**src/rtl/div_pkg.sv**
```systemverilog
// ----------------------------------------------------------------------------
// div_pkg
// Shared declarations for the shared-divider scheduler:
//   - DEF_N / DEF_NREQ : default operand width and requester count
//   - state_t          : sequencer states of div_sched
//   - dp_ctrl_t        : bundle of datapath control strobes
// ----------------------------------------------------------------------------
package div_pkg;

   localparam int DEF_N    = 4;
   localparam int DEF_NREQ = 4;

   typedef enum logic [3:0] {
      IDLE,
      LOADQ,
      LOADM,
      SHIFT,
      ALU,
      QBIT,
      CHECK,
      FIX,
      DONE
   } state_t;

   typedef struct packed {
      logic ldq;
      logic ldm;
      logic clra;
      logic ldcnt;
      logic sfta;
      logic sftq;
      logic add;
      logic sub;
      logic qset;
      logic qclr;
      logic decr;
   } dp_ctrl_t;

endpackage

```
**src/rtl/rr_arbiter.sv**
```systemverilog
// ----------------------------------------------------------------------------
// rr_arbiter
// Combinational round-robin pick: the first asserted request found when
// scanning upward from ptr (wrapping at NREQ-1) wins.
// Ports:
//   req     in  NREQ : request vector
//   ptr     in  IW   : highest-priority index for this pick
//   gnt_oh  out NREQ : one-hot winner (0 when no request)
//   gnt_idx out IW   : index of the winner
//   vld     out 1    : at least one request present
// ----------------------------------------------------------------------------
module rr_arbiter #(
   parameter int NREQ = 4,
   parameter int IW   = 2
) (
   input  logic [NREQ-1:0] req,
   input  logic [IW-1:0]   ptr,
   output logic [NREQ-1:0] gnt_oh,
   output logic [IW-1:0]   gnt_idx,
   output logic            vld
);

   logic [IW-1:0] j;

   always_comb begin
      gnt_oh  = '0;
      gnt_idx = '0;
      vld     = 1'b0;
      j       = '0;
      for (int k = 0; k < NREQ; k++) begin
         j = IW'((int'(ptr) + k) % NREQ);
         if (!vld && req[j]) begin
            vld        = 1'b1;
            gnt_oh[j]  = 1'b1;
            gnt_idx    = j;
         end
      end
   end

endmodule

```
**src/rtl/div_sched.sv**
```systemverilog
// ----------------------------------------------------------------------------
// div_sched
// Shared-divider scheduler. Arbitrates NREQ requesters round-robin onto one
// non-restoring divider datapath, sequences its strobes and returns the
// result with a one-hot completion pulse.
// Ports:
//   clk, rst_n         : clock, asynchronous active-low reset
//   req                : level requests, one per requester
//   dividend, divisor  : packed operands, slice i for requester i
//   gnt, done          : one-hot single-cycle grant / completion pulses
//   quot, rem, div0    : result, valid while done != 0
//   dp_data, dp_*      : operand bus and control strobes to the datapath
//   dp_a_neg, dp_eqz   : datapath A sign and counter-zero status
//   dp_a, dp_q         : datapath A (low N bits) and Q registers
// ----------------------------------------------------------------------------
module div_sched
   import div_pkg::*;
#(
   parameter int N    = DEF_N,
   parameter int NREQ = DEF_NREQ
) (
   input  logic              clk,
   input  logic              rst_n,
   input  logic [NREQ-1:0]   req,
   input  logic [NREQ*N-1:0] dividend,
   input  logic [NREQ*N-1:0] divisor,
   output logic [NREQ-1:0]   gnt,
   output logic [NREQ-1:0]   done,
   output logic [N-1:0]      quot,
   output logic [N-1:0]      rem,
   output logic              div0,
   output logic [N-1:0]      dp_data,
   output logic              dp_ldq,
   output logic              dp_ldm,
   output logic              dp_clra,
   output logic              dp_ldcnt,
   output logic              dp_sfta,
   output logic              dp_sftq,
   output logic              dp_add,
   output logic              dp_sub,
   output logic              dp_qset,
   output logic              dp_qclr,
   output logic              dp_decr,
   input  logic              dp_a_neg,
   input  logic              dp_eqz,
   input  logic [N-1:0]      dp_a,
   input  logic [N-1:0]      dp_q
);

   localparam int IW = (NREQ > 1) ? $clog2(NREQ) : 1;

   state_t          state_q, state_d;
   logic [IW-1:0]   ptr_q, ptr_d;
   logic [NREQ-1:0] win_q, win_d;
   logic [N-1:0]    dvd_q, dvd_d;
   logic [N-1:0]    dvs_q, dvs_d;
   logic            div0_q, div0_d;
   logic            sgn_q, sgn_d;

   logic [NREQ-1:0] arb_oh;
   logic [IW-1:0]   arb_idx;
   logic            arb_vld;
   logic [N-1:0]    sel_dvd, sel_dvs;
   dp_ctrl_t        ctrl;

   rr_arbiter #(.NREQ(NREQ), .IW(IW)) u_arb (
      .req     (req),
      .ptr     (ptr_q),
      .gnt_oh  (arb_oh),
      .gnt_idx (arb_idx),
      .vld     (arb_vld)
   );

   // Operand mux driven by the one-hot winner
   always_comb begin
      sel_dvd = '0;
      sel_dvs = '0;
      for (int i = 0; i < NREQ; i++) begin
         if (arb_oh[i]) begin
            sel_dvd = sel_dvd | dividend[i*N +: N];
            sel_dvs = sel_dvs | divisor[i*N +: N];
         end
      end
   end

   always_ff @(posedge clk or negedge rst_n) begin
      if (!rst_n) begin
         state_q <= IDLE;
         ptr_q   <= '0;
         win_q   <= '0;
         dvd_q   <= '0;
         dvs_q   <= '0;
         div0_q  <= 1'b0;
         sgn_q   <= 1'b0;
      end else begin
         state_q <= state_d;
         ptr_q   <= ptr_d;
         win_q   <= win_d;
         dvd_q   <= dvd_d;
         dvs_q   <= dvs_d;
         div0_q  <= div0_d;
         sgn_q   <= sgn_d;
      end
   end

   always_comb begin
      state_d = state_q;
      ptr_d   = ptr_q;
      win_d   = win_q;
      dvd_d   = dvd_q;
      dvs_d   = dvs_q;
      div0_d  = div0_q;
      sgn_d   = sgn_q;

      ctrl    = '0;
      dp_data = '0;
      gnt     = '0;
      done    = '0;
      quot    = '0;
      rem     = '0;
      div0    = 1'b0;

      case (state_q)
         IDLE: begin
            if (arb_vld) begin
               win_d   = arb_oh;
               dvd_d   = sel_dvd;
               dvs_d   = sel_dvs;
               ptr_d   = (arb_idx == IW'(NREQ - 1)) ? '0 : arb_idx + 1'b1;
               div0_d  = (sel_dvs == '0);
               // A zero divisor skips the datapath entirely
               state_d = (sel_dvs == '0) ? DONE : LOADQ;
            end
         end
         LOADQ: begin
            dp_data    = dvd_q;
            ctrl.ldq   = 1'b1;
            ctrl.clra  = 1'b1;
            ctrl.ldcnt = 1'b1;
            gnt        = win_q;
            state_d    = LOADM;
         end
         LOADM: begin
            dp_data  = dvs_q;
            ctrl.ldm = 1'b1;
            state_d  = SHIFT;
         end
         SHIFT: begin
            ctrl.sfta = 1'b1;
            ctrl.sftq = 1'b1;
            // Sign of A before the shift picks add vs subtract next cycle
            sgn_d     = dp_a_neg;
            state_d   = ALU;
         end
         ALU: begin
            ctrl.add = sgn_q;
            ctrl.sub = !sgn_q;
            state_d  = QBIT;
         end
         QBIT: begin
            ctrl.qset = !dp_a_neg;
            ctrl.qclr = dp_a_neg;
            ctrl.decr = 1'b1;
            state_d   = CHECK;
         end
         CHECK: begin
            state_d = dp_eqz ? FIX : SHIFT;
         end
         FIX: begin
            // Restore a negative final remainder
            ctrl.add = dp_a_neg;
            state_d  = DONE;
         end
         DONE: begin
            done = win_q;
            if (div0_q) begin
               gnt  = win_q;
               quot = '1;
               rem  = dvd_q;
               div0 = 1'b1;
            end else begin
               quot = dp_q;
               rem  = dp_a;
            end
            state_d = IDLE;
         end
         default: state_d = IDLE;
      endcase
   end

   assign dp_ldq   = ctrl.ldq;
   assign dp_ldm   = ctrl.ldm;
   assign dp_clra  = ctrl.clra;
   assign dp_ldcnt = ctrl.ldcnt;
   assign dp_sfta  = ctrl.sfta;
   assign dp_sftq  = ctrl.sftq;
   assign dp_add   = ctrl.add;
   assign dp_sub   = ctrl.sub;
   assign dp_qset  = ctrl.qset;
   assign dp_qclr  = ctrl.qclr;
   assign dp_decr  = ctrl.decr;

endmodule

```
**config.mk**
```make
export PLATFORM = ihp-sg13g2
export DESIGN_NAME = div_sched
export DESIGN_NICKNAME = d
export VERILOG_FILES = /design/src/rtl/div_pkg.sv /design/src/rtl/rr_arbiter.sv /design/src/rtl/div_sched.sv
export SDC_FILE = /design/constraint.sdc
export NUM_CORES = 1
export LEC_CHECK = 0
export ABC_AREA = 1
export BUFFER_PORTS_ARGS = -buffer_cell sg13g2_buf_2
export CORE_MARGIN = 20
export CORE_UTILIZATION = 47
export DETAILED_ROUTE_END_ITERATION = 16
export GPL_ROUTABILITY_DRIVEN = 0
export PLACE_DENSITY = 0.83
export SLEW_MARGIN = 20
export SYNTH_ARGS = -nofsm -noshare
export SYNTH_HDL_FRONTEND = slang
export SYNTH_HIERARCHICAL = 1
export SYNTH_SLANG_ARGS = --single-unit
```
**constraint.sdc**
```tcl
create_clock -name clk -period 1.5 [get_ports clk]
set_clock_uncertainty 0.15 [all_clocks]
set_input_delay 0.225 -clock clk [delete_from_list [all_inputs] [get_ports clk]]
set_output_delay 0.225 -clock clk [all_outputs]
set_load 0.02 [all_outputs]
```
**ihp-sg13g2_excerpts/config.mk**
```make
# From ihp-sg13g2/config.mk (excerpt)
# A value set with ?= is a default, which the design's own settings replace.
export DONT_USE_CELLS += \
sg13g2_lgcp_1 \
sg13g2_sighold \
sg13g2_slgcp_1 \
sg13g2_dfrbp_2
export IO_PLACER_V ?= Metal2
export IO_PLACER_H ?= Metal3
export MIN_ROUTING_LAYER    ?= Metal2
export MAX_ROUTING_LAYER    ?= Metal5
```
**ihp-sg13g2_excerpts/tech.lef**
```lef
# From ihp-sg13g2/lef/sg13g2_tech.lef (excerpt)
LAYER Metal1
  TYPE ROUTING ;
  DIRECTION HORIZONTAL ;
  PITCH 0.42 ;
  WIDTH 0.16 ;
END Metal1
LAYER Metal2
  TYPE ROUTING ;
  DIRECTION VERTICAL ;
  PITCH 0.48 ;
  WIDTH 0.20 ;
END Metal2
LAYER Metal3
  TYPE ROUTING ;
  DIRECTION HORIZONTAL ;
  PITCH 0.42 ;
  WIDTH 0.20 ;
END Metal3
LAYER Metal4
  TYPE ROUTING ;
  DIRECTION VERTICAL ;
  PITCH 0.48 ;
  WIDTH 0.20 ;
END Metal4
LAYER Metal5
  TYPE ROUTING ;
  DIRECTION HORIZONTAL ;
  PITCH 0.42 ;
  WIDTH 0.20 ;
END Metal5
# From ihp-sg13g2/lef/sg13g2_stdcell.lef (excerpt)
SITE CoreSite
  CLASS CORE ;
  SIZE 0.48 BY 3.78 ;
END CoreSite
```
**ihp-sg13g2_excerpts/setRC.tcl**
```tcl
# From ihp-sg13g2/setRC.tcl (excerpt)
# kohm/um and pF/um, for estimates until the routed wires are extracted.
set_layer_rc -layer Metal2 -resistance 2.53519E-03 -capacitance 1.69121E-04
set_layer_rc -layer Metal3 -resistance 1.54329E-03 -capacitance 1.82832E-04
set_layer_rc -layer Metal4 -resistance 6.31424E-04 -capacitance 1.66454E-04
set_layer_rc -layer Metal5 -resistance 6.84051E-04 -capacitance 8.57431E-05
set_wire_rc -signal -resistance 2.07259E-03 -capacitance 1.73072E-04
set_wire_rc -clock -resistance 2.48603E-03 -capacitance 1.44812E-04
```
**ihp-sg13g2_excerpts/cells.lib**
```liberty
/* Excerpt of the cell library that the flow read, with its values unchanged. Cells: for some kinds
   of gate, the type with the most total area after synthesis of the first run. Some cells of the
   worst setup path after layout of the first run are included. Some of that path's arcs have their
   delay table, with only the index points near the path's slews and loads. Where several tables fit
   an arc's edges, the slowest sets its delay; tables that set no delay on this path are left out.
   Further tables are examples, with their first few index points only. Everything else is left out.
   */
/* ihp-sg13g2/lib/sg13g2_stdcell_typ_1p20V_25C.lib */
library (sg13g2_stdcell_typ_1p20V_25C) {
  delay_model : table_lookup;
  capacitive_load_unit (1,pf);
  leakage_power_unit : "1pW";
  time_unit : "1ns";
  voltage_unit : "1V";
  nom_temperature : 25;
  nom_voltage : 1.2;
  operating_conditions (sg13g2_stdcell_typ_1p20V_25C) {
    process : 1;
    temperature : 25;
    voltage : 1.2;
  }
  power_lut_template (POWER_7x7ds1) {
    variable_1 : input_transition_time;
    variable_2 : total_output_net_capacitance;
  }
  lu_table_template (TIMING_DELAY_7x7ds1) {
    variable_1 : input_net_transition;
    variable_2 : total_output_net_capacitance;
  }
  power_lut_template (passive_POWER_7x1ds1) {
    variable_1 : input_transition_time;
  }
  cell (sg13g2_buf_8) {
    area : 23.5872;
    pin (X) {
      direction : "output";
      function : "A";
      timing () {
        related_pin : "A";
        timing_sense : positive_unate;
        timing_type : combinational;
        cell_fall (TIMING_DELAY_7x7ds1) {
          index_1 ("0.0966, 0.174");
          index_2 ("0.001, 0.1872, 0.312");
          values ( \
            "0.100198, 0.166951, 0.202729", \
            "0.124937, 0.193854, 0.229647" \
          );
        }
      }
    }
    pin (A) {
      direction : "input";
      capacitance : 0.00856578;
    }
  }
  cell (sg13g2_dfrbpq_1) {
    area : 48.9888;
    cell_leakage_power : 510.516;
    pin (Q) {
      direction : "output";
      function : "IQ";
    }
    pin (CLK) {
      direction : "input";
      capacitance : 0.00276968;
      internal_power () {
        rise_power (passive_POWER_7x1ds1) {
          index_1 ("0.0186, 0.0966");
          values ( \
            "0.0110468, 0.0106605" \
          );
        }
      }
    }
    pin (D) {
      direction : "input";
      capacitance : 0.00141962;
    }
    pin (RESET_B) {
      direction : "input";
      capacitance : 0.00508666;
    }
    ff (IQ,IQN) {
      clear : "RESET_B'";
      clocked_on : "CLK";
      next_state : "D";
    }
  }
  cell (sg13g2_dfrbpq_2) {
    area : 50.8032;
    pin (Q) {
      direction : "output";
      function : "IQ";
      timing () {
        related_pin : "CLK";
        timing_sense : non_unate;
        timing_type : rising_edge;
        cell_fall (TIMING_DELAY_7x7ds1) {
          index_1 ("0.0186, 0.0966, 0.174");
          index_2 ("0.001, 0.0468, 0.078");
          values ( \
            "0.166796, 0.229169, 0.264228", \
            "0.204373, 0.266674, 0.301771", \
            "0.229688, 0.291984, 0.327085" \
          );
        }
      }
    }
    pin (CLK) {
      direction : "input";
      capacitance : 0.00277906;
    }
    pin (D) {
      direction : "input";
      capacitance : 0.00142328;
    }
    pin (RESET_B) {
      direction : "input";
      capacitance : 0.00513072;
    }
    ff (IQ,IQN) {
      clear : "RESET_B'";
      clocked_on : "CLK";
      next_state : "D";
    }
  }
  cell (sg13g2_nand2_1) {
    area : 7.2576;
    cell_leakage_power : 81.2456;
    pin (Y) {
      direction : "output";
      function : "!(A*B)";
      internal_power () {
        related_pin : "B";
        rise_power (POWER_7x7ds1) {
          index_1 ("0.0186, 0.0966, 0.174");
          index_2 ("0.001, 0.0234, 0.039");
          values ( \
            "0.00191815, 0.00206323, 0.00203896", \
            "0.00176814, 0.00192937, 0.00193448", \
            "0.00188254, 0.00186873, 0.00190522" \
          );
        }
      }
    }
    pin (A) {
      direction : "input";
      capacitance : 0.00288593;
    }
    pin (B) {
      direction : "input";
      capacitance : 0.00297812;
    }
  }
  cell (sg13g2_nand2_2) {
    area : 10.8864;
    pin (Y) {
      direction : "output";
      function : "!(A*B)";
      timing () {
        related_pin : "A";
        timing_sense : negative_unate;
        timing_type : combinational;
        cell_fall (TIMING_DELAY_7x7ds1) {
          index_1 ("0.0186, 0.0966, 0.174");
          index_2 ("0.001, 0.0468, 0.078");
          values ( \
            "0.027759, 0.128487, 0.194985", \
            "0.0486642, 0.169885, 0.237191", \
            "0.0604594, 0.205843, 0.277278" \
          );
        }
      }
    }
    pin (A) {
      direction : "input";
      capacitance : 0.00559162;
    }
    pin (B) {
      direction : "input";
      capacitance : 0.00571313;
    }
  }
  cell (sg13g2_nor2_1) {
    area : 7.2576;
    cell_leakage_power : 82.9235;
    pin (Y) {
      direction : "output";
      function : "!(A+B)";
    }
    pin (A) {
      direction : "input";
      capacitance : 0.00304068;
    }
    pin (B) {
      direction : "input";
      capacitance : 0.00291906;
    }
  }
  cell (sg13g2_nor2_2) {
    area : 10.8864;
    pin (Y) {
      direction : "output";
      function : "!(A+B)";
      timing () {
        related_pin : "B";
        timing_sense : negative_unate;
        timing_type : combinational;
        cell_rise (TIMING_DELAY_7x7ds1) {
          index_1 ("0.0186, 0.0966");
          index_2 ("0.001, 0.0234");
          values ( \
            "0.0310609, 0.0993172", \
            "0.0515849, 0.133242" \
          );
        }
      }
    }
    pin (A) {
      direction : "input";
      capacitance : 0.00580332;
    }
    pin (B) {
      direction : "input";
      capacitance : 0.00560432;
    }
  }
  cell (sg13g2_xnor2_1) {
    area : 14.5152;
    pin (Y) {
      direction : "output";
      function : "!(A^B)";
      timing () {
        related_pin : "A";
        timing_sense : positive_unate;
        timing_type : combinational;
        when : "B";
        cell_fall (TIMING_DELAY_7x7ds1) {
          index_1 ("0.0186, 0.0966");
          index_2 ("0.001, 0.0234");
          values ( \
            "0.071193, 0.16795", \
            "0.106734, 0.203694" \
          );
        }
      }
    }
    pin (A) {
      direction : "input";
      capacitance : 0.00562179;
    }
    pin (B) {
      direction : "input";
      capacitance : 0.00508831;
    }
  }
}
```
; The excerpt's cells in the synthesized netlist of the first run
[synth_cell_usage]
columns = cell_type, count, area_um2
row1 = dfrbpq_1, 20, 979.8
row2 = nand2_1, 92, 667.7
row3 = nor2_1, 33, 239.5
row4 = nand2_2, 14, 152.4
row5 = buf_8, 5, 117.9
row6 = nor2_2, 9, 98.0
row7 = xnor2_1, 2, 29.0
row8 = types not in the excerpt (17), 118, 1105.0
row9 = total, 293, 3389.3

; Cell delays on the worst setup path of the routed design of the first run
; Extracted parasitics: loads include the wires, and delays are computed at the effective capacitance, not at the whole load.
[layout_launch]
kind = register to register
launch_clock_arrival_ns = 0.1787
[layout_path_arcs]
columns = cell_type, pins, edge_in_out, input_wire_delay_ns, input_transition_ns, load_cap_pF, arc_delay_ns
row1 = dfrbpq_2, CLK -> Q, rise -> fall, 0.0000, 0.0357, 0.0636, 0.2555
row2 = buf_8, A -> X, fall -> fall, 0.0010, 0.1059, 0.0100, 0.1064
row3 = xnor2_1, A -> Y, fall -> fall, 0.0001, 0.0226, 0.0204, 0.1568
row4 = nand2_2, A -> Y, fall -> rise, 0.0003, 0.1334, 0.0100, 0.0632
row5 = nand2_2, B -> Y, rise -> fall, 0.0002, 0.0495, 0.0219, 0.0906
row6 = nand2_2, B -> Y, fall -> rise, 0.0003, 0.0779, 0.0062, 0.0522
row7 = nand2_2, A -> Y, rise -> fall, 0.0000, 0.0369, 0.0239, 0.0853
row8 = nand2_2, A -> Y, fall -> rise, 0.0004, 0.0855, 0.0077, 0.0491
row9 = nand3_1, A -> Y, rise -> fall, 0.0001, 0.0385, 0.0097, 0.1044
row10 = buf_4, A -> X, fall -> fall, 0.0001, 0.1020, 0.0280, 0.1205
row11 = nand2_2, A -> Y, fall -> rise, 0.0004, 0.0372, 0.0065, 0.0336
row12 = nand2_2, A -> Y, rise -> fall, 0.0000, 0.0270, 0.0092, 0.0485
row13 = nor2_2, A -> Y, fall -> rise, 0.0001, 0.0396, 0.0163, 0.0925
row14 = nand2_2, A -> Y, rise -> fall, 0.0003, 0.0844, 0.0068, 0.0603
row15 = nor2_2, B -> Y, fall -> rise, 0.0001, 0.0432, 0.0193, 0.0966
row16 = nand2_2, A -> Y, rise -> fall, 0.0003, 0.0971, 0.0131, 0.0808
row17 = o21ai_1, B1 -> Y, fall -> rise, 0.0003, 0.0612, 0.0043, 0.0523
[layout_capture]
t_arrival_ns = 1.7312
required_time_ns = 1.4043
setup_slack_ns = -0.3270

==> results of run 1 <==
-- worst paths after layout --
check / start / end / slack, ns / cells past startpoint
max in group asynchronous: rst_n / win_q[0] / 0.79 / 2
min in group clk: dp_a_neg / sgn_q / 0.11 / 3
worst min register to register: win_q[0] / win_q[0] / 0.17 / 2
worst max-delay path: ptr_q[0] / div0_q / -0.33 / 16
worst min-delay path: rst_n / state_q[1] / 0.10 / 1
worst max register to register: ptr_q[0] / div0_q / -0.33 / 16
-- logic make-up (layout without fill, tap and decap cells) --
group,Yosys count,in the layout,share of synthesized area
AOI/OAI and AO/OA,37,37,0.109
xor gates and xnor gates,3,3,0.0128
buffers and inverters,49,208,0.147
DFF,20,20,0.289
and+or+nand+nor,184,184,0.442
-- what timing repair did --
action,4_1_cts,5_1_grt
setup buffers,31,17
hold endpoints to repair,0,0
pin swaps,17,19
resized for setup,11,48
setup endpoints to repair,19,35
hold buffers,0,0
-- per-layer routing --
metal / vias to the layer above / wire, um / track usage
Metal1: 1242 / - / -
Metal2: 1062 / 5070 / 0.194
Metal3: 70 / 4360 / 0.126
Metal4: 0 / 316 / 0
Metal5: - / 0 / 0
-- where the power goes --
part	internal, W	switching (W)
Clock	0.000145	0.000115
Sequential	0.00107	0.000134
Combinational	0.00146	0.00181
-- registers in the layout, summed over array words and instances (netlist names) --
signal	flops
win_q	4
sgn_q	1
dvs_q	4
dvd_q	4
div0_q	1
ptr_q	2
state_q	4
-- through the flow --
stage           util  setup TNS, ns  hold slack (ns)
6_report       0.736          -2.54            0.101
5_1_grt        0.736          -4.40           0.0956
4_1_cts        0.706          -1.51           0.0945
3_5_place_dp   0.650          -2.32            0.157
3_3_place_gp   0.650          -1.70            0.155
2_1_floorplan      -         -0.116            0.139
-- layout make-up --
type / count / area (sq um) / share of cell area
multi-input combinational: 224 / 2080 / 0.422
timing repair buffer: 166 / 1570 / 0.318
sequential: 20 / 983 / 0.199
inverter: 34 / 205 / 0.0415
clock buffer: 8 / 94.3 / 0.0191
-- Yosys cell counts --
library cell | n | area share
a21oi_1 | 15 | 0.040
nand4_1 | 6 | 0.019
and2_1 | 2 | 0.0054
buf_1 | 4 | 0.0086
nand2_1 | 92 | 0.20
inv_2 | 3 | 0.0064
xor2_1 | 1 | 0.0043
nor2b_1 | 4 | 0.011
buf_16 | 2 | 0.027
nor2_2 | 9 | 0.029
nand2b_1 | 1 | 0.0027
buf_4 | 4 | 0.017
o21ai_1 | 16 | 0.043
buf_8 | 5 | 0.035
nand2_2 | 14 | 0.045
nor3_1 | 7 | 0.019
a21oi_2 | 6 | 0.026
dfrbpq_1 | 20 | 0.29
nor2b_2 | 1 | 0.0037
nor2_1 | 33 | 0.071
inv_1 | 30 | 0.048
inv_8 | 1 | 0.0054
nand3_1 | 15 | 0.040
xnor2_1 | 2 | 0.0086
-- worst max-delay path, stage by stage, from the launching register on --
cell and delay [ns]:
dfrbpq_2 0.26, buf_8 0.11, xnor2_1 0.16, nand2_2 0.06, nand2_2 0.09, nand2_2 0.05, nand2_2 0.09, nand2_2 0.05
nand3_1 0.10, buf_4 0.12, nand2_2 0.03, nand2_2 0.05, nor2_2 0.09, nand2_2 0.06, nor2_2 0.10, nand2_2 0.08
o21ai_1 0.05
==> impl_metrics.json, run 1 <==
{
  "outcome": "finished with violations",
  "violations": "setup timing",
  "dieArea_sq_um": 15600,
  "drv_slew": 0,
  "total_power_w": 0.00474,
  "tightest_slew_ns": 0.232,
  "final_cell_mix": "buf_2 (88), buf_1 (65), nand2_1 (61)",
  "place_inst": 415,
  "die_x_um": 125,
  "pre_cts_slack_ns": -0.285,
  "critPathMaxFanout": 6,
  "first_pass_iters": 5,
  "postSynthAreaPerCell_sq_um": 11.6,
  "drv_fanout": 0,
  "peakVddDrop_uv": 19800,
  "design.portCount": 80,
  "rows": 21,
  "clk_latency_ns": 0.19,
  "final_cells": 452,
  "yosys_register_bits": 20,
  "grt_pass1_wl_um": 14000,
  "clock-sinks": 20,
  "grt_pass1_vias": 2276,
  "drc": 0,
  "dpl.hpwl_um": 7320,
  "route.final.wire_length_um": 9740,
  "grt.total_usage": 0.0780,
  "vias": 2374,
  "cts_made_buffers": 5,
  "hold_viol": 0,
  "final_common_cell": "buf_2",
  "diodes": 0,
  "fillCellCount": 305,
  "start_util": 0.505,
  "startpoint_type": "flip-flop",
  "worstSetupPathType": "flip-flop to flip-flop",
  "placed_cell_area_sq_um": 4360,
  "cts_buffer_depth": 2,
  "nets": 499,
  "tapCellCount": 0,
  "post-route-min-period_ns": 1.83,
  "via_per_inst": 5.25,
  "clk_pin_slew_worst_paths_ns": 0.04,
  "finalWorstSetupSlack_ns": -0.327,
  "yosysSeqAreaShare": 0.289,
  "drive_above_1_share": 0.420,
  "cp.arrival_ns": 1.73,
  "h-tree-depth": 2,
  "chipHeight_um": 125,
  "synth_fp_nets": 341,
  "period_share": 1.22,
  "grt_max_degree": 9,
  "fin_area_sq_um": 4940,
  "rsz0062_at_grt": "true",
  "cp_data_required_time_ns": 1.40,
  "design.core.area_sq_um": 6710,
  "maxCapViolCount": 0,
  "max-slew-margin-rel": 0.908,
  "cts_tree": "done",
  "overflow": 0,
  "mappedNetlistArea_sq_um": 3390,
  "netlist_instances": 293,
  "synthToLayoutAreaGrowth_pct": 45.6,
  "max_freq_ghz": 0.547,
  "final-setup-viol-count": 17,
  "p_leak_nw": 153,
  "wl_per_cell_um": 21.5,
  "antenna_found_initial": 0,
  "yosysUniqueCellTypes": 24,
  "power_density_nw_per_um2": 959,
  "ant_nets": 0,
  "end_kind": "flip-flop",
  "cts-root-buf": "buf_4",
  "portBuffers": 79,
  "synth_warnings": 4,
  "drt_iter0_markers": 94,
  "hold_class": "input pin to asynchronous set/reset pin"
}
Note: power is estimated with default switching activity, not from simulation.
==> inputs of run 2 (changes only) <==
--- a/config.mk
+++ b/config.mk
@@ -7,7 +7,7 @@
 export LEC_CHECK = 0
 export ABC_AREA = 1
 export BUFFER_PORTS_ARGS = -buffer_cell sg13g2_buf_2
-export CORE_MARGIN = 20
+export CORE_MARGIN = 24
 export CORE_UTILIZATION = 47
 export DETAILED_ROUTE_END_ITERATION = 16
 export GPL_ROUTABILITY_DRIVEN = 0
==> impl_metrics.json, run 2 (same netlist as run 1, synthesis figures left out) <==
{
  "outcome": "finished with violations",
  "violations": "setup timing",
  "startpoint_type": "flip-flop",
  "placed_cell_area_sq_um": 4340,
  "maxCapViolCount": 0,
  "p_leak_nw": 153,
  "grt_pass1_vias": 2301,
  "worstSetupPathType": "flip-flop to flip-flop",
  "final_common_cell": "buf_2",
  "tapCellCount": 0,
  "route.final.wire_length_um": 10100,
  "vias": 2382,
  "cts_buffer_depth": 2,
  "reg2regPathDepth": 15,
  "first_pass_iters": 4,
  "finalWorstSetupSlack_ns": -0.225,
  "end_kind": "flip-flop",
  "peakVddDrop_uv": 7250,
  "clk_pin_slew_worst_paths_ns": 0.04,
  "max_freq_ghz": 0.580,
  "hold_viol": 0,
  "pre_cts_slack_ns": -0.260,
  "multi_input_area_sq_um": 2060,
  "cp_data_required_time_ns": 1.42,
  "synthToLayoutAreaGrowth_pct": 40.6,
  "hold_ws_ns": 0.102,
  "hold_class": "input pin to flip-flop",
  "nets": 490,
  "post-route-min-period_ns": 1.73,
  "period_share": 1.15,
  "grt_pass1_wl_um": 14800,
  "portBuffers": 79,
  "dieArea_sq_um": 17700,
  "dpl.hpwl_um": 7780,
  "fillCellCount": 352,
  "start_util": 0.505,
  "cts_made_buffers": 5,
  "grt.total_usage": 0.0739,
  "wl_per_cell_um": 22.7,
  "total_power_w": 0.00457,
  "rows": 21,
  "chipHeight_um": 133,
  "clock-sinks": 20,
  "die_x_um": 133,
  "power_density_nw_per_um2": 958,
  "rsz0062_at_grt": "true",
  "tightest_slew_ns": 0.224,
  "h-tree-depth": 2,
  "final_cell_mix": "buf_2 (91), nand2_1 (65), buf_1 (58)",
  "final-setup-viol-count": 14,
  "drive_above_1_share": 0.411,
  "drv_slew": 0,
  "regToRegEndpoint": "state_q[3]",
  "design.core.area_sq_um": 6710,
  "cts_tree": "done",
  "drv_fanout": 0,
  "ant_nets": 0,
  "cp.arrival_ns": 1.64,
  "drt_iter0_markers": 211,
  "rr_startpoint": "ptr_q[0]",
  "setup.worst_path.start": "ptr_q[0]",
  "cts-root-buf": "buf_4",
  "via_per_inst": 5.38,
  "max-slew-margin-rel": 0.911,
  "critPathMaxFanout": 5,
  "fin_area_sq_um": 4760,
  "overflow": 0,
  "drc": 0,
  "diodes": 0,
  "clk_latency_ns": 0.19,
  "antenna_found_initial": 0,
  "regArea_sq_um": 983,
  "cp-endpoint": "state_q[3]",
  "grt_max_degree": 9,
  "rrSetupSlack_ns": -0.23,
  "design.portCount": 80
}
==> run 2: changes by cell type in the layout (fill, tap and decap cells not counted), sizes merged <==
cell  delta
buf      -9
==> run 2: cell type report <==
cell class                      count  area share
Multi-Input combinational cell    224       0.433
Timing Repair Buffer              157       0.298
Sequential cell                    20       0.206
Inverter                           34      0.0430
Clock buffer                        8      0.0198
==> run 2: how the worst min path moves through the flow <==
stage / endpoint / slack (ns) / startpoint / cells after the start
global route: state_q[2] / 0.1 / rst_n / 1
floorplan: state_q[1] / 0.14 / state_q[3] / 1
detailed placement: dvs_q[2] / 0.16 / dvs_q[2] / 2
global placement: sgn_q / 0.15 / sgn_q / 2
finish: sgn_q / 0.10 / dp_a_neg / 3
CTS: sgn_q / 0.09 / dp_a_neg / 3
==> run 2: routing by layer <==
| metal | vias to the layer above | GRT usage | wire [um] |
|---|---|---|---|
| Metal3 | 102 | 0.114 | 4350 |
| Metal4 | 0 | 0.000522 | 548 |
| Metal1 | 1223 | - | - |
| Metal5 | - | 0 | 0 |
| Metal2 | 1057 | 0.190 | 5180 |
==> run 2: stage by stage <==
stage / util / instances / setup TNS [ns]
2_1_floorplan: - / 293 / -0.116
3_3_place_gp: 0.647 / 417 / -1.38
3_5_place_dp: 0.647 / 417 / -2.18
4_1_cts: 0.694 / 443 / -1.02
5_1_grt: 0.710 / 443 / -3.39
6_report: 0.710 / 443 / -1.77
==> run 2: where the power goes <==
group          switching (W)  total [W]  internal, W
Sequential          0.000116    0.00119      0.00107
Combinational        0.00179    0.00311      0.00132
Clock               0.000122   0.000267     0.000145
==> run 2: critical path, stage by stage, from the launching register on <==
cell and delay [ns]:
dfrbpq_2 0.23, buf_8 0.10, xor2_1 0.17, nand2_2 0.08
nand2_2 0.07, nor2_2 0.07, nand3_1 0.06, nand3_1 0.11
buf_4 0.12, nand2_2 0.04, nand2_2 0.04, nor2_2 0.07
nand2_2 0.06, nor2_2 0.09, nand2_1 0.06, a21oi_1 0.06
==> run 2: timing repair <==
action,4_1_cts,5_1_grt
pin swaps,3,22
gates cloned,0,0
hold endpoints to repair,0,0
endpoints found under the setup margin,21,35
resized for setup,16,29
hold buffers,0,0
setup buffers,19,6
==> inputs of run 3 (changes only) <==
--- a/config.mk
+++ b/config.mk
@@ -9,9 +9,11 @@
 export BUFFER_PORTS_ARGS = -buffer_cell sg13g2_buf_2
 export CORE_MARGIN = 24
 export CORE_UTILIZATION = 47
+export CTS_CLUSTER_SIZE = 5
 export DETAILED_ROUTE_END_ITERATION = 16
 export GPL_ROUTABILITY_DRIVEN = 0
 export PLACE_DENSITY = 0.83
+export SKIP_LAST_GASP = 1
 export SLEW_MARGIN = 20
 export SYNTH_ARGS = -nofsm -noshare
 export SYNTH_HDL_FRONTEND = slang
==> impl_metrics.json, run 3 (same netlist as run 1, synthesis figures left out) <==
{
  "route.final.wire_length_um": 10100,
  "diodes": 0,
  "rows": 21,
  "drt_iter0_markers": 173,
  "fin_area_sq_um": 4760,
  "cts_made_buffers": 5,
  "max-slew-margin-rel": 0.906,
  "clock-sinks": 20,
  "chipHeight_um": 133,
  "peakVddDrop_uv": 13200,
  "outcome": "finished with violations",
  "violations": "setup timing",
  "startpoint_type": "flip-flop",
  "final-setup-viol-count": 13,
  "hold_viol": 0,
  "portBuffers": 79,
  "start_util": 0.505,
  "power_density_nw_per_um2": 956,
  "h-tree-depth": 2,
  "post-route-min-period_ns": 1.75,
  "placed_cell_area_sq_um": 4340,
  "period_share": 1.17,
  "vias": 2417,
  "antenna_found_initial": 0,
  "drc": 0,
  "end_kind": "flip-flop",
  "tns_ns": -1.80,
  "cts-root-buf": "buf_4",
  "die_x_um": 133,
  "tightest_slew_ns": 0.236,
  "cts_tree": "done",
  "grt_max_degree": 9,
  "via_per_inst": 5.47,
  "cp_data_required_time_ns": 1.42,
  "clk_latency_ns": 0.19,
  "utilization": 0.709,
  "setup.worst_path.start": "ptr_q[0]",
  "cp.arrival_ns": 1.66,
  "final_common_cell": "buf_2",
  "max_freq_ghz": 0.572,
  "final_cell_mix": "buf_2 (87), nand2_1 (65), buf_1 (60)",
  "dieArea_sq_um": 17700,
  "hold_buffers": 0,
  "grt.total_usage": 0.0740,
  "maxCapViolCount": 0,
  "wl_per_cell_um": 22.9,
  "pre_cts_slack_ns": -0.260,
  "rsz0062_at_grt": "true",
  "ant_nets": 0,
  "synthToLayoutAreaGrowth_pct": 40.3,
  "first_pass_iters": 4,
  "cts_buffer_depth": 2,
  "tapCellCount": 0,
  "grt_pass1_vias": 2301,
  "dpl.hpwl_um": 7780,
  "drv_fanout": 0,
  "design.portCount": 80,
  "hold_class": "input pin to asynchronous set/reset pin",
  "worstSetupPathType": "flip-flop to flip-flop",
  "nets": 489,
  "finalWorstSetupSlack_ns": -0.248,
  "clk_pin_slew_worst_paths_ns": 0.04,
  "drive_above_1_share": 0.403,
  "p_leak_nw": 153,
  "grt_pass1_wl_um": 14800,
  "total_power_w": 0.00455,
  "overflow": 0,
  "drv_slew": 0,
  "rr_startpoint": "ptr_q[0]",
  "critPathMaxFanout": 5,
  "design.core.area_sq_um": 6710
}
## run 3: cell count changes in the layout (fill, tap and decap cells not counted), sizes merged
cell and delta:
buf -1
## run 3: cell type report
class	instances	area, sq um
clock buffer	8	94.3
multi-input combinational	224	2060
fill	355	1950
inverter	34	205
sequential	20	982
timing repair buffer	156	1410
## run 3: worst paths after layout
check | to | slack [ns] | depth (start not counted)
hold / removal | state_q[2] | 0.11 | 1
setup / recovery | state_q[3] | -0.25 | 16
hold reg to reg | win_q[2] | 0.17 | 2
setup reg to reg | state_q[3] | -0.25 | 16
min in group clk | sgn_q | 0.11 | 3
max in group asynchronous | win_q[0] | 0.80 | 2
## run 3: critical path: stages (launching register included)
cell and delay [ns]:
dfrbpq_2 0.22, buf_8 0.10, xor2_1 0.13, nand2_2 0.06
nand2_2 0.10, nand2_2 0.06, nand2_2 0.08, nand2_2 0.04
nand3_1 0.10, buf_4 0.12, nand2_2 0.04, nand2_2 0.06
nor2_2 0.08, nand2_2 0.06, nor2_2 0.10, nand2_1 0.07
a21oi_1 0.07
## run 3: metal layers
metal	global-route usage	wire, um	vias to the layer above
Metal5	0	0	-
Metal3	0.115	4390	96
Metal1	-	-	1223
Metal2	0.190	5230	1098
Metal4	0.000522	484	0
## run 3: power breakdown
group	switching, W	internal (W)
logic	0.00180	0.00130
registers	0.000116	0.00107
clock network	0.000120	0.000145
## run 3: per-stage QoR
stage	hold slack, ns	cells
3_5_place_dp	0.159	417
4_1_cts	0.0946	443
6_report	0.108	442
5_1_grt	0.0993	442
2_1_floorplan	0.139	293
3_3_place_gp	0.155	417
## run 3: repair_timing
item | 4_1_cts | 5_1_grt
endpoints found under the setup margin | 21 | 35
resized for setup | 12 | 30
hold endpoints to repair | 0 | 0
setup buffers | 19 | 6
pin swaps | 3 | 21
